<file path="config.mk">
export PLATFORM = ihp-sg13g2
export DESIGN_NAME = serial_adder
export DESIGN_NICKNAME = d
export VERILOG_FILES = /design/src/rtl/serial_adder_pkg.sv /design/src/rtl/ha.sv /design/src/rtl/serial_adder_fa_bit.sv /design/src/rtl/serial_adder.sv
export SDC_FILE = /design/constraint.sdc
export NUM_CORES = 1
export LEC_CHECK = 0
export BUFFER_PORTS_ARGS = -buffer_cell sg13g2_buf_2
export CAP_MARGIN = 20
export CORE_UTILIZATION = 53
export DETAILED_ROUTE_END_ITERATION = 7
export GPL_TIMING_DRIVEN = 0
export PLACE_DENSITY = 0.83
export SYNTH_ARGS = -nofsm -noshare
export SYNTH_HDL_FRONTEND = slang
export SYNTH_SLANG_ARGS = --single-unit
</file>
<file path="constraint.sdc">
create_clock -name clk -period 2.51 [get_ports clk]
set_input_delay 0.1255 -clock clk [delete_from_list [all_inputs] [get_ports clk]]
set_output_delay 0.1255 -clock clk [all_outputs]
set_load 0.05 [all_outputs]
</file>
<file path="src/rtl/serial_adder_pkg.sv">
// Shared types and defaults for the bit-serial adder.
package serial_adder_pkg;

    localparam int unsigned DEFAULT_WIDTH = 8;

    typedef enum logic [1:0] {
        IDLE  = 2'd0,
        SHIFT = 2'd1,
        DONE  = 2'd2
    } state_t;

endpackage

</file>
<file path="src/rtl/ha.sv">
// Half-adder cell: one-bit sum and carry of two inputs.
module ha (
    input  logic a,
    input  logic b,
    output logic s,
    output logic c
);

    assign s = a ^ b;
    assign c = a & b;

endmodule

</file>
<file path="src/rtl/serial_adder_fa_bit.sv">
// One full-adder bit composed of two half-adder cells and an OR of their carries.
module fa_bit (
    input  logic a,
    input  logic b,
    input  logic cin,
    output logic s,
    output logic cout
);

    logic s0;
    logic c0;
    logic c1;

    ha u_ha0 (
        .a (a),
        .b (b),
        .s (s0),
        .c (c0)
    );

    ha u_ha1 (
        .a (s0),
        .b (cin),
        .s (s),
        .c (c1)
    );

    assign cout = c0 | c1;

endmodule

</file>
<file path="src/rtl/serial_adder.sv">
// Bit-serial ripple adder: one full-adder bit per cycle, LSB first, valid/ready in and out.
// Define SERIAL_ADDER_SUB_EN to add a 'sub' input selecting a - b.
module serial_adder
    import serial_adder_pkg::*;
#(
    parameter int unsigned WIDTH = DEFAULT_WIDTH
) (
    input  logic             clk,
    input  logic             rst_n,
    input  logic             in_valid,
    output logic             in_ready,
    input  logic [WIDTH-1:0] a,
    input  logic [WIDTH-1:0] b,
    input  logic             cin,
`ifdef SERIAL_ADDER_SUB_EN
    input  logic             sub,
`endif
    output logic             out_valid,
    input  logic             out_ready,
    output logic [WIDTH-1:0] sum,
    output logic             cout,
    output logic             busy
);

    localparam int unsigned CNT_W = $clog2(WIDTH);

    state_t             state;
    logic [WIDTH-1:0]   a_sh;
    logic [WIDTH-1:0]   b_sh;
    logic               carry;
    logic [CNT_W-1:0]   cnt;
    logic               fa_s;
    logic               fa_c;
    logic [WIDTH-1:0]   b_load;
    logic               carry_load;

    fa_bit u_fa_bit (
        .a    (a_sh[0]),
        .b    (b_sh[0]),
        .cin  (carry),
        .s    (fa_s),
        .cout (fa_c)
    );

    // Subtraction is a + ~b + 1; cin is ignored in that mode.
`ifdef SERIAL_ADDER_SUB_EN
    assign b_load     = sub ? ~b : b;
    assign carry_load = sub ? 1'b1 : cin;
`else
    assign b_load     = b;
    assign carry_load = cin;
`endif

    always_ff @(posedge clk or negedge rst_n) begin
        if (!rst_n) begin
            state <= IDLE;
            a_sh  <= '0;
            b_sh  <= '0;
            sum   <= '0;
            cout  <= 1'b0;
            carry <= 1'b0;
            cnt   <= '0;
        end else begin
            case (state)
                IDLE: begin
                    if (in_valid) begin
                        a_sh  <= a;
                        b_sh  <= b_load;
                        carry <= carry_load;
                        cnt   <= '0;
                        state <= SHIFT;
                    end
                end
                SHIFT: begin
                    // Sum bits enter at the MSB so the LSB-first stream lands in place.
                    sum   <= {fa_s, sum[WIDTH-1:1]};
                    carry <= fa_c;
                    a_sh  <= {1'b0, a_sh[WIDTH-1:1]};
                    b_sh  <= {1'b0, b_sh[WIDTH-1:1]};
                    cnt   <= cnt + CNT_W'(1);
                    if (cnt == CNT_W'(WIDTH - 1)) begin
                        cout  <= fa_c;
                        state <= DONE;
                    end
                end
                DONE: begin
                    if (out_ready) begin
                        state <= IDLE;
                    end
                end
                default: begin
                    state <= IDLE;
                end
            endcase
        end
    end

    // Handshake flags decode directly from the state register.
    assign in_ready  = (state == IDLE);
    assign busy      = (state == SHIFT);
    assign out_valid = (state == DONE);

endmodule

</file>
* Word level (Yosys, flattened, before mapping) *
Index checks and enable logic that the tools add are counted.

cells by class
  magnitude comparators = 0
  mux-type cells = 12
  divide/modulo/power cells = 0
  shift-type cells = 0
  eq/ne operators = 6
  $add $sub $neg = 1
  $mul = 0
  bitwise logic cells = 5
  reduce and logical (&&, ||, !) cells = 5

operators with widths
  cell                                                                      number
  8-bit case mux with 2 select lines                                        2
  8-bit two-way mux                                                         2
  2-bit two-way mux                                                         3
  2-bit case mux with 3 select lines                                        1
  3-bit case mux with 2 select lines                                        1
  2-bit by 1-bit inequality test with 1-bit output (second input constant)  2
  2-bit AND reduction                                                       2
  3-bit by 1-bit adder with 3-bit output (second input constant)            1
  3-bit == test (second input constant)                                     1
  3-bit two-way mux                                                         1
  3-bit AND reduction                                                       1
  1-bit AND                                                                 2
  2-bit by 1-bit == test with 1-bit output (second input constant)          1
  2-bit == test (second input constant)                                     1
  2-bit logical NOT                                                         1
  2-bit inequality test (second input constant)                             1
  1-bit case mux with 2 select lines                                        1
  2-bit nonzero test                                                        1
  1-bit XOR                                                                 2
  1-bit two-way mux                                                         1
  1-bit OR                                                                  1

storage, ports and cells
  bits of input ports = 21
  RAM bits = 0
  logic and storage cells = 36
  bits in registers = 31
  memories kept = 0
  output and inout bits = 12
  memory bits (read-only) = 0
  latch bits = 0

* Depth between registers and ports, before layout *
Gate-level depths: netlist of the first run.

  depth in word-level cells = 4
  mapped depth = 5
  mapped depth without buffers = 4

* Cells and area by module *
Synthesis of the first run repeated with hierarchy kept, for this count alone.

second synthesis, totals
  cell total of the unflattened synthesis = 109
  area, all modules = 2656.2 sq um

by module, submodules not included
  module        area each (sq um)  cells each  seq. area each (sq um)  instances
  serial_adder  2599.9             104         1518.7                  1
  ha            23.6               2           0.0                     2
  fa_bit        9.1                1           0.0                     1

* Least setup slack after synthesis of the first run *
OpenSTA, ideal clock, no wires.

  path kind = register to register
  start = register state[1]
  end = register cout
  setup time = 121 ps
  buffers on the path = 0
  cell stages (with the launch flop) = 5
  data required time = 2389 ps
  arrival time = 826 ps
  path slack = 1563 ps
  path through = dfrbpq_1 > nand2b_2 > inv_4 > nand4_1 > mux2_1

between the ends
  cells in the longest elaborated chain, start to end = 2

ends and longest elaborated chain
  item                                      line                text
  start: declaration                        serial_adder.sv:27  state_t state;
  start signal: assignment                  serial_adder.sv:56  state <= IDLE;
  start signal: assignment                  serial_adder.sv:71  state <= SHIFT;
  start signal: assignment                  serial_adder.sv:83  state <= DONE;
  2-bit by 1-bit == test with 1-bit output  -
  named net busy                            serial_adder.sv:22  output logic busy
  2-bit AND reduction (no line)             -
  end signal: assignment                    serial_adder.sv:60  cout <= 1'b0;
  end signal: assignment                    serial_adder.sv:82  cout <= fa_c;
  end: declaration                          serial_adder.sv:21  output logic cout,

The timed path passes the listed nets, and every way through them passes these cells.
A chain may end at the register's enable or synchronous reset.

* Worst setup path after layout of the first run *
  start = register state[0]
  end = register a_sh[2]

between the ends
  cells in the longest elaborated chain, start to end = 3

ends and longest elaborated chain
  item                                                                                  line                text
  2-bit by 1-bit == test with 1-bit output / 2-bit logical NOT (equally long branches)  serial_adder.sv:64  case (state)
  2-bit nonzero test (no line) / 2-bit inequality test (equally long branches)          -
  2-bit AND reduction (no line)                                                         -
  end signal: assignment                                                                serial_adder.sv:78  a_sh <= {1'b0, a_sh[WIDTH-1:1]};
  end: declaration                                                                      serial_adder.sv:28  logic [WIDTH-1:0] a_sh;

Parallel ways exist; a longest one is shown, timed or not.

==> results of run 1 <==
## final timing paths
kind	end	slack, ns
setup reg to reg	a_sh[2]$_DFFE_PN0P_	1.10
setup / recovery	a_sh[2]$_DFFE_PN0P_	1.10
max in group asynchronous	sum[0]$_DFFE_PN0P_	1.69
hold / removal	b_sh[7]$_DFFE_PN0P_	0.09
hold reg to reg	a_sh[7]$_DFFE_PN0P_	0.30
min in group asynchronous	sum[3]$_DFFE_PN0P_	0.26
## stage by stage
stage                     hold slack, ns  area (µm²)  utilization  power, mW  instances
after detailed placement           0.292        3020        0.630       1.94        155
final                             0.0886        3160        0.658       2.18        165
after CTS                         0.0814        3160        0.658       2.19        165
after floorplan                    0.223        2660            -       1.74        113
after global routing              0.0778        3160        0.658       2.29        165
after global placement             0.289        2950        0.615       1.89        145
## power by group through the flow
stage | sequential, mW | clock, mW | combinational [mW]
2_1_floorplan | 1.19 | 0 | 0.547
3_3_place_gp | 1.09 | 0 | 0.798
3_5_place_dp | 1.10 | 0 | 0.842
4_1_cts | 1.10 | 0.252 | 0.847
5_1_grt | 1.12 | 0.275 | 0.904
6_report | 1.09 | 0.248 | 0.839
## worst min-delay path: cells and delay by family
kind | cells | cell delay, ns
buf+inv | 1 | 0.06
compound gates | 1 | 0.04
simple gates | 1 | 0.04
## flip-flops by register name, summed over array words and instances (netlist names)
signal	count
a_sh	8
b_sh	8
sum	8
cnt	3
state	2
carry	1
cout	1
## cell families (layout without fill, tap and decap cells)
kind of cell           after synthesis  in the layout  share of synthesized area
multiplexers                        38             38                      0.261
AO/OA/AOI/OAI                       10             10                     0.0361
buffers and inverters               10             62                     0.0464
AND/OR/NAND/NOR                     22             22                     0.0750
flip-flops                          31             31                      0.571
XOR/XNOR                             2              2                     0.0109
## cell usage in the layout (no fill, tap or decap), drive strengths merged, types with 2 or more instances in the layout
master	netlist	layout
nand2b	3	3
nor2b	2	2
buf	4	55
mux2	38	38
o21ai	8	8
inv	6	7
or2	2	2
nand4	2	2
nand2	5	5
nand3	2	2
dfrbpq	31	31
nor2	4	4
## final cells by class
cell class / instances / area (µm²) / share of cell area
clock inverters: 1 / 5.44 / 0.00172
flip-flops and latches: 31 / 1520 / 0.480
multi-input cells: 72 / 1020 / 0.323
clock buffers: 9 / 131 / 0.0413
inverters: 6 / 38.1 / 0.0121
repair buffers: 42 / 363 / 0.115
plain buffers: 4 / 85.3 / 0.0270
## per-layer routing
metal	up-vias	share of wire	GRT usage
Metal5	-	0	0
Metal4	0	0.035	0.00219
Metal3	28	0.42	0.0993
Metal2	444	0.54	0.158
Metal1	528	-	-
==> results.md, run 1 <==
- Share of the synthesized area in the top cell type: 0.571
- Worst-path clk slew: about 0.040 ns
- GRT overflow: 0
- Final Worst Setup Slack: ~1.1 ns
- Final Hold Viols: 0
- Status: completed
- Gate power share: 0.385
- Crit-path max cell delay: around 0.24 ns
- Main area contributors after synthesis: dfrbpq_1, mux2_1, o21ai_1
- Post-cts resize count: 0
- Final period util: 0.564
- Clock sink total: 31
- Initial core utilization: 0.554
- All-Layer GR Usage: 0.0631
- Leakage Power: 123 nW
- CP max stage cell: dfrbpq_1
- Setup violators final: 0
- CP Launch Point: state[0]$_DFFE_PN0P_
- First-pass GRT wire length: 7260 µm
- Crit Path Max Fanout: 8
- Core area: 4800 µm²
- Full die area: between 10,000 and 15,000 µm²
- Setup TNS: 0 ns
- CP Launch Type: flop
- Nets: ~190
- Fillers: ~240
- Crit path required time: ~2.6 ns
- Pwr Density: between 600 and 700 nW/µm²
- IO Port Bufs: 32
- Detailed placement HPWL: between 3000 and 4000 µm
- Number of global-route vias before repair: approximately 1,100
- Final WL: 4580 µm
- Mapped cell area: ~2700 µm²
- Postcts setup bufs: 0
- Clock Power Share: 0.114
- Arr. time, crit path: between 1.5 and 2 ns
- Internal power: approximately 1.6 mW
- Seq pwr share: 0.501
- Drc violations: 0
- CP bufs+invs: 4
- Cell family with most CP delay: buffers and inverters
- DRT iter0 DRCs: between 60 and 70
- Clock Tree Buf Depth: 2
- Initial antenna violation count: 0
- Largest net degree at the start of global routing: 9
- Routed wl Metal3: about 1900 µm
- Hold Path Class: input pin to flop
- Metal4 wire length: about 160 µm
- RR Startpoint: state[0]$_DFFE_PN0P_
- Max Slew Vio Count: 0
- Layout area overhead: 18.7%
- Worst Setup Slack post-DPL: about 1.1 ns
- Routed Antenna Nets: 0
- N_diodes: 0
- Die Ht: 106 µm
- Maximum vdd drop: around 7.0 mV
- Net switching power: just over 0.6 mW
- Syn_nets: roughly 130
- Initial DRT Pass Iterations: 4
- Metal2 WL: 2480 µm
- Worst Hold Launch: b[7]
- Sw frac: 0.279
- Crit Path Category: flop to flop
- Hold Path Depth: 3
- GP Congestion: 0.497
- Vias: 1,000
- Worst Reg-to-Reg Cells: 7
- Num CTS Buffers: 9
- Clock Tree Root: buf_4
- Max-fanout violation count: 0
- Yosys top cell by area: dfrbpq_1
- Fmax: between 700 and 800 MHz
- Synth top cells by count: mux2_1, dfrbpq_1, o21ai_1
- Seq cells post-synth: 31
- Synth warn: 1
- CTS tree: built
- Slew at the pin with the worst max-slew slack: 0.249 ns
- Worst Setup End Kind: flop
- Min Tclk post-route: about 1.4 ns
- Max_cap viols: 0
- # Taps: 0
- Slew headroom: 0.901
- Synth Flop Type: dfrbpq_1
- Row Count: 18
- Seq/Total Area, Yosys: 0.571
- Post-synthesis cell count: roughly 110
- Dominant cell by count in the synthesized netlist: mux2_1
- H-tree Lvls: 3
- Syn Area/Cell: roughly 24 µm²
- Worst Skew: around 0.0033 ns
- Die Wd: 106 µm
- Wirelength per Cell: 27.8 µm
- Io pins: 33
- Yosys cell types: 22
- Share of layout cells above drive strength 1: 0.315
- Critical path, cell by cell: nor2_1, nor2_1, buf_4, buf_1, buf_8, buf_1, mux2_1
- Hold buffer count at CTS: 0
- WP depth: 7
- RSZ-0062 raised after global routing: false
- Vias/cell: 6.06
- Clock insertion delay at the later pin of the skew report: ~0.21 ns
(Power assumes the default switching activity.)
==> inputs of run 2 (changes only) <==
Settings changed: ABC_AREA from default to 1, CORE_UTILIZATION 53 to 49, PLACE_DENSITY 0.83 to 0.81.
Clock period 2.51 ns to 1.3 ns, I/O delays scaled along.
==> run 2 against run 1 <==
Flip-flop and latch count unchanged. Synthesized area up 3.5%. Synthesized cell count increased by 43%. Power up 97%. Register-to-register slack lost 0.91 ns. Die area rose by 7.9%. Final cell count grew 32%. Cell area grew 4.1%. Global-route usage shrank 0.17 points.
==> results.md, run 2 <==
- GRT overflow: 0 (unchanged)
- Worst-path clk slew: 0.04 ns (about the same)
- Vias: 1,176 (was 1,000)
- Seq/Total Area, Yosys: 0.551 (was 0.571)
- Final Worst Setup Slack: 0.128 ns (was 1.10 ns)
- Wirelength per Cell: 22.1 µm (was 27.8 µm)
- WHS: 0.0319 ns (was 0.0886 ns)
- Final instance area: 3290 µm² (was 3160 µm²)
- Routed wl Metal3: 2320 µm (was 1950 µm)
- Worst Hold Launch: a[7] (was b[7])
- Syn Area/Cell: 17.0 µm² (was 23.6 µm²)
- CP Launch Point: state[0]$_DFFE_PN0P_ (unchanged)
- Worst Skew: 0.00470 ns (was 0.00335 ns)
- Final Hold Viols: 0 (unchanged)
- All-Layer GR Usage: 0.0614 (was 0.0631)
- Fillers: 286 (was 235)
- N_diodes: 0 (unchanged)
- Slew headroom: 0.901 (about the same)
- Final WL: 4810 µm (was 4580 µm)
- Crit Path Max Fanout: 8 (unchanged)
- Maximum vdd drop: 21.1 mV (was 7.03 mV)
- Layout area overhead: 19.4% (was 18.7%)
- Hold buffer count at CTS: 0 (unchanged)
- Metal4 wire length: 98 µm (was 162 µm)
- Routed Antenna Nets: 0 (unchanged)
- Seq cells post-synth: 31 (unchanged)
- Slew at the pin with the worst max-slew slack: 0.247 ns (was 0.249 ns)
- Clock insertion delay at the later pin of the skew report: 0.22 ns (was 0.21 ns)
- Synth Flop Type: dfrbpq_1 (unchanged)
- CP Launch Type: flop (unchanged)
- Num CTS Buffers: 9 (unchanged)
- Nets: 239 (was 187)
- Largest net degree at the start of global routing: 9 (unchanged)
- Max_cap viols: 0 (unchanged)
- Metal2 WL: 2380 µm (was 2480 µm)
- Status: completed (unchanged)
- Crit Path Category: flop to output port (was flop to flop)
- Setup TNS: 0 ns (unchanged)
- First-pass GRT wire length: 7870 µm (was 7260 µm)
- Final period util: 0.902
- Hold Path Depth: 3 (unchanged)
- CTS tree: built (unchanged)
- Arr. time, crit path: 1.11 ns (was 1.51 ns)
- Mapped cell area: 2750 µm² (was 2660 µm²)
- Pwr Density: 1310 nW/µm² (was 690 nW/µm²)
- Share of the synthesized area in the top cell type: 0.551 (was 0.571)
- Setup violators final: 0 (unchanged)
- Yosys top cell by area: dfrbpq_1 (unchanged)
- Postcts setup bufs: 0 (unchanged)
- Most frequent cells in the layout: buf_2, dfrbpq_1, nor2_1, o21ai_1, a21oi_1 (was mux2_1, buf_2, dfrbpq_1, buf_4, buf_1)
- Full die area: 12,100 µm² (was 11,200 µm²)
- Vias/cell: 5.42 (was 6.06)
- Clock Tree Buf Depth: 2 (unchanged)
- Max Slew Vio Count: 0 (unchanged)
- IO Port Bufs: 32 (unchanged)
- Placed cell areas: 3140 µm² (was 3020 µm²)
- RR Startpoint: state[0]$_DFFE_PN0P_ (unchanged)
- Clock Tree Root: buf_4 (unchanged)
- Max-fanout violation count: 0 (unchanged)
- Min Tclk post-route: between 1 and 1.5 ns
- Number of global-route vias before repair: 1,318 (was 1,115)
- Power Total: 4.30 mW (was 2.18 mW)
- FF-to-FF End: cnt[2]$_DFFE_PN0P_ (was a_sh[2]$_DFFE_PN0P_)
- Biggest regs: a_sh (8), b_sh (8), sum (8) (unchanged)
- Die Wd: 110 µm (was 106 µm)
- GP Congestion: 0.488 (was 0.497)
- Dominant cell by count in the synthesized netlist: dfrbpq_1 (was mux2_1)
- Commonest non-fill, non-tap cell in the layout: buf_2 (was mux2_1)
- RSZ-0062 raised after global routing: false (unchanged)
- Io pins: 33 (unchanged)
- Worst Reg-to-Reg Cells: 8 (was 7)
- Synth top cells by count: dfrbpq_1, nor2_1, a21oi_1, o21ai_1, nand2_1 (was mux2_1, dfrbpq_1, o21ai_1)
- Crit path required time: 1.24 ns (was 2.60 ns)
- Initial DRT Pass Iterations: 4 (unchanged)
- Initial antenna violation count: 0 (unchanged)
- Hold Path Class: input pin to flop (unchanged)
- H-tree Lvls: 3 (unchanged)
- Fmax: around 850 MHz
- # Taps: 0 (unchanged)
- Detailed placement HPWL: 3770 µm (was 3580 µm)
- Share of layout cells above drive strength 1: 0.300 (was 0.315)
- Synth warn: 1 (unchanged)
- Die Ht: 110 µm (was 106 µm)
- Leakage Power: 148 nW (was 123 nW)
- Yosys cell types: 19 (was 22)
- Row Count: 19 (was 18)
- Internal reg-to-reg setup slack: 0.19 ns (was 1.10 ns)
- DRT iter0 DRCs: 38 (was 67)
- Worst Setup Slack post-DPL: 0.0493 ns (was 1.09 ns)
- Worst Setup End Kind: output port (was flop)
- Clock sink total: 31 (unchanged)
- Post-synthesis cell count: 162 (was 113)
- Initial core utilization: 0.515 (was 0.554)
- Core area: 5340 µm² (was 4800 µm²)
- Main area contributors after synthesis: dfrbpq_1, a21oi_1, o21ai_1 (was dfrbpq_1, mux2_1, o21ai_1)
- WHS Endpoint: a_sh[7]$_DFFE_PN0P_ (was b_sh[7]$_DFFE_PN0P_)
- Drc violations: 0 (unchanged)
- Syn_nets: 183 (was 134)
[run 2: area by class of cell]
| type | count | area (µm²) | area share |
|---|---|---|---|
| Clock inverter | 1 | 5.44 | 0.00165 |
| Timing Repair Buffer | 45 | 399 | 0.121 |
| Inverter | 15 | 92.5 | 0.0281 |
| Multi-Input combinational cell | 108 | 976 | 0.297 |
| Sequential cell | 31 | 1520 | 0.462 |
| Clock buffer | 9 | 131 | 0.0397 |
| Buffer | 8 | 167 | 0.0507 |
[run 2: cells by family (layout without fill, tap and decap cells)]
family,Yosys count,count (layout),share of synthesized area
DFF,31,31,0.551
AOI/OAI and AO/OA,44,44,0.148
and+or+nand+nor,63,63,0.200
muxes,1,1,0.00659
buffers and inverters,23,78,0.0942
[run 2: metal layers]
layer   part of all wire  track usage
Metal5                 0            0
Metal2              0.50        0.145
Metal3              0.48        0.106
Metal4             0.020            0
[run 2: worst max path at each step]
stage | to | slack [ns] | depth (start not counted)
floorplan | cnt[1]$_DFFE_PN0P_ | 0.36 | 4
global placement | a_sh[4]$_DFFE_PN0P_ | 0.50 | 7
detailed placement | a_sh[2]$_DFFE_PN0P_ | 0.05 | 8
CTS | busy | 0.002 | 7
global route | busy | 0.04 | 7
finish | busy | 0.13 | 7
[run 2: critical path, cell delays in order, from the launching register on]
cell and delay (ns):
dfrbpq_1 0.23, inv_4 0.05, nor2_2 0.06, buf_8 0.09, buf_4 0.12, buf_8 0.09
buf_2 0.11, buf_4 0.15
[run 2: report_power, final]
group	switching (mW)	internal [mW]
registers	0.146	1.92
clock network	0.220	0.255
logic	1.00	0.757
total	1.37	2.93
[run 2: repair_timing]
item | CTS | global route
pin swaps | 0 | 0
resized for setup | 2 | 2
endpoints found under the setup margin | 1 | 1
cloned | 0 | 0
[run 2: through the flow]
| stage | std cells | util |
|---|---|---|
| after floorplan | 162 | - |
| after global placement | 194 | 0.570 |
| after detailed placement | 207 | 0.587 |
| after CTS | 217 | 0.614 |
| after global routing | 217 | 0.616 |
| final | 217 | 0.616 |
==> inputs of run 3 (changes only) <==
Settings changed: HOLD_SLACK_MARGIN from default to 0.05, SKIP_CTS_REPAIR_TIMING from default to 1.
==> run 3 against run 2 <==
Hold slack better by 0.028 ns. Fmax about the same. Register-to-register slack hardly changed. Sequential share of layout area shrank 0.68 points. Utilization increased by 0.92 points. Setup slack improved by 0.00094 ns. Flip-flop and latch count unchanged. Critical path depth stayed put. Combinational power is essentially flat. Critical endpoint unchanged. Largest cell class unchanged. Highest routed layer unchanged.
==> results.md, run 3 (synthesis gave the netlist of run 2 again) <==
- Uppermost routed layer: Metal4 (unchanged)
- Clock insertion delay at the later pin of the skew report: 0.22 ns (about the same)
- H-tree Lvls: 3 (unchanged)
- RSZ-0062 raised after global routing: false (unchanged)
- Reg area: 1520 µm² (unchanged)
- Initial core utilization: 0.515 (unchanged)
- Max Slew Vio Count: 0 (unchanged)
- Biggest regs: a_sh (8), b_sh (8), sum (8) (unchanged)
- Hold Path Depth: 3 (unchanged)
- Internal reg-to-reg setup slack: 0.18 ns (was 0.19 ns)
- Detailed placement HPWL: 3770 µm (unchanged)
- Final Hold Viols: 0 (unchanged)
- Die Wd: 110 µm (unchanged)
- Fillers: 284 (was 286)
- CP Launch Point: state[0]$_DFFE_PN0P_ (unchanged)
- WHS: 0.0598 ns (was 0.0319 ns)
- Maximum vdd drop: 7.08 mV (was 21.1 mV)
- Final period util: 0.901 (was 0.902)
- Worst Hold Launch: in_valid (was a[7])
- Commonest non-fill, non-tap cell in the layout: buf_2 (unchanged)
- Crit path required time: 1.24 ns (about the same)
- Status: completed (unchanged)
- Crit Path Max Fanout: 8 (unchanged)
- Die Ht: 110 µm (unchanged)
- Worst Skew: 0.00462 ns (was 0.00470 ns)
- GRT overflow: 0 (unchanged)
- Wirelength per Cell: 22.0 µm (was 22.1 µm)
- Clock sink total: 31 (unchanged)
- Routed Antenna Nets: 0 (unchanged)
- Routed wl Metal3: 2330 µm (was 2320 µm)
- Worst Reg-to-Reg Cells: 8 (unchanged)
- Setup violators final: 0 (unchanged)
- Fmax: 854 MHz (was 853 MHz)
- Most frequent cells in the layout: buf_2, dfrbpq_1, nor2_1, o21ai_1, a21oi_1 (unchanged)
- Largest net degree at the start of global routing: 9 (unchanged)
- Clock Tree Root: buf_4 (unchanged)
- Slew at the pin with the worst max-slew slack: 0.247 ns (about the same)
- CP Launch Type: flop (unchanged)
- RR Startpoint: state[0]$_DFFE_PN0P_ (unchanged)
- Max_cap viols: 0 (unchanged)
- Crit-path max cell delay: 0.23 ns (about the same)
- Cell family with most CP delay: buffers and inverters (unchanged)
- Io pins: 33 (unchanged)
- # Taps: 0 (unchanged)
- Num CTS Buffers: 9 (unchanged)
- Drc violations: 0 (unchanged)
- Metal4 wire length: 118 µm (was 98 µm)
- Critical path, cell by cell: inv_4, nor2_2, buf_8, buf_4, buf_8, buf_2, buf_4 (unchanged)
- Slew headroom: 0.901 (about the same)
- FF-to-FF End: cnt[2]$_DFFE_PN0P_ (unchanged)
- CP max stage cell: dfrbpq_1 (unchanged)
- Final WL: 4830 µm (was 4810 µm)
- Leakage Power: 146 nW (was 148 nW)
- Vias: 1,200 (was 1,176)
- Vias/cell: 5.45 (was 5.42)
- CTS tree: built (unchanged)
- CP bufs+invs: 6 (unchanged)
- Row Count: 19 (unchanged)
- Initial DRT Pass Iterations: 4 (unchanged)
- Min Tclk post-route: 1.17 ns (about the same)
- First-pass GRT wire length: 7860 µm (was 7870 µm)
- Arr. time, crit path: 1.11 ns (about the same)
- DRT iter0 DRCs: 46 (was 38)
- Number of global-route vias before repair: 1,312 (was 1,318)
- N_diodes: 0 (unchanged)
- Initial antenna violation count: 0 (unchanged)
- GP Congestion: 0.488 (unchanged)
- WHS Endpoint: b_sh[7]$_DFFE_PN0P_ (was a_sh[7]$_DFFE_PN0P_)
- Share of layout cells above drive strength 1: 0.295 (was 0.300)
- Power Total: 4.31 mW (was 4.30 mW)
- Core area: 5340 µm² (unchanged)
- Multi-input logic area: 976 µm² (unchanged)
- Max-fanout violation count: 0 (unchanged)
- Hold Path Class: input pin to flop (unchanged)
- IO Port Bufs: 32 (unchanged)
- Pwr Density: 1290 nW/µm² (was 1310 nW/µm²)
- Worst Setup End Kind: output port (unchanged)
- Metal2 WL: 2380 µm (about the same)
- Clock Tree Buf Depth: 2 (unchanged)
- Crit Path Category: flop to output port (unchanged)
- Layout area overhead: 21.2% (was 19.4%)
- Nets: 242 (was 239)
- All-Layer GR Usage: 0.0614 (unchanged)
- Full die area: 12,100 µm² (unchanged)
- Worst-path clk slew: 0.04 ns (about the same)
-- run 3: cell count changes in the layout (fill, tap and decap cells not counted) --
cell and delta:
dlygate4sd3_1 +3
-- run 3: worst register-to-register path, stage by stage (launching register included) --
cell      delay [ns]
dfrbpq_1        0.23
inv_4           0.05
nor2_2          0.06
buf_8           0.09
buf_4           0.12
buf_8           0.09
buf_1           0.17
o21ai_1         0.10
a22oi_1         0.08
-- run 3: worst max-delay path by stage --
stage	endpoint	cells after the start
6_report	busy	7
5_1_grt	busy	7
4_1_cts	busy	7
3_5_place_dp	a_sh[2]$_DFFE_PN0P_	8
3_3_place_gp	a_sh[4]$_DFFE_PN0P_	7
2_1_floorplan	cnt[1]$_DFFE_PN0P_	4
-- run 3: layer usage --
layer / up-vias / global-route usage
Metal1: 668 / -
Metal3: 22 / 0.106
Metal4: 0 / 0
Metal2: 510 / 0.145
Metal5: - / 0
-- run 3: cell type report --
type / count / share of cell area
Buffer: 8 / 0.0500
Clock buffer: 9 / 0.0391
Clock inverter: 1 / 0.00163
Inverter: 15 / 0.0277
Multi-Input combinational cell: 108 / 0.292
Sequential cell: 31 / 0.455
Timing Repair Buffer: 48 / 0.134
-- run 3: report_power, final --
group,internal (mW),switching (mW)
Clock,0.255,0.219
Combinational,0.762,1.01
Sequential,1.92,0.147
-- run 3: stage by stage --
stage | setup TNS (ns) | util | area [µm²] | std cells | setup slack [ns]
after floorplan | 0 | - | 2750 | 162 | 0.362
after global placement | 0 | 0.570 | 3040 | 194 | 0.499
after detailed placement | 0 | 0.587 | 3140 | 207 | 0.0493
after CTS | -0.108 | 0.613 | 3270 | 217 | -0.108
after global routing | 0 | 0.625 | 3340 | 220 | 0.0440
final | 0 | 0.625 | 3340 | 220 | 0.128
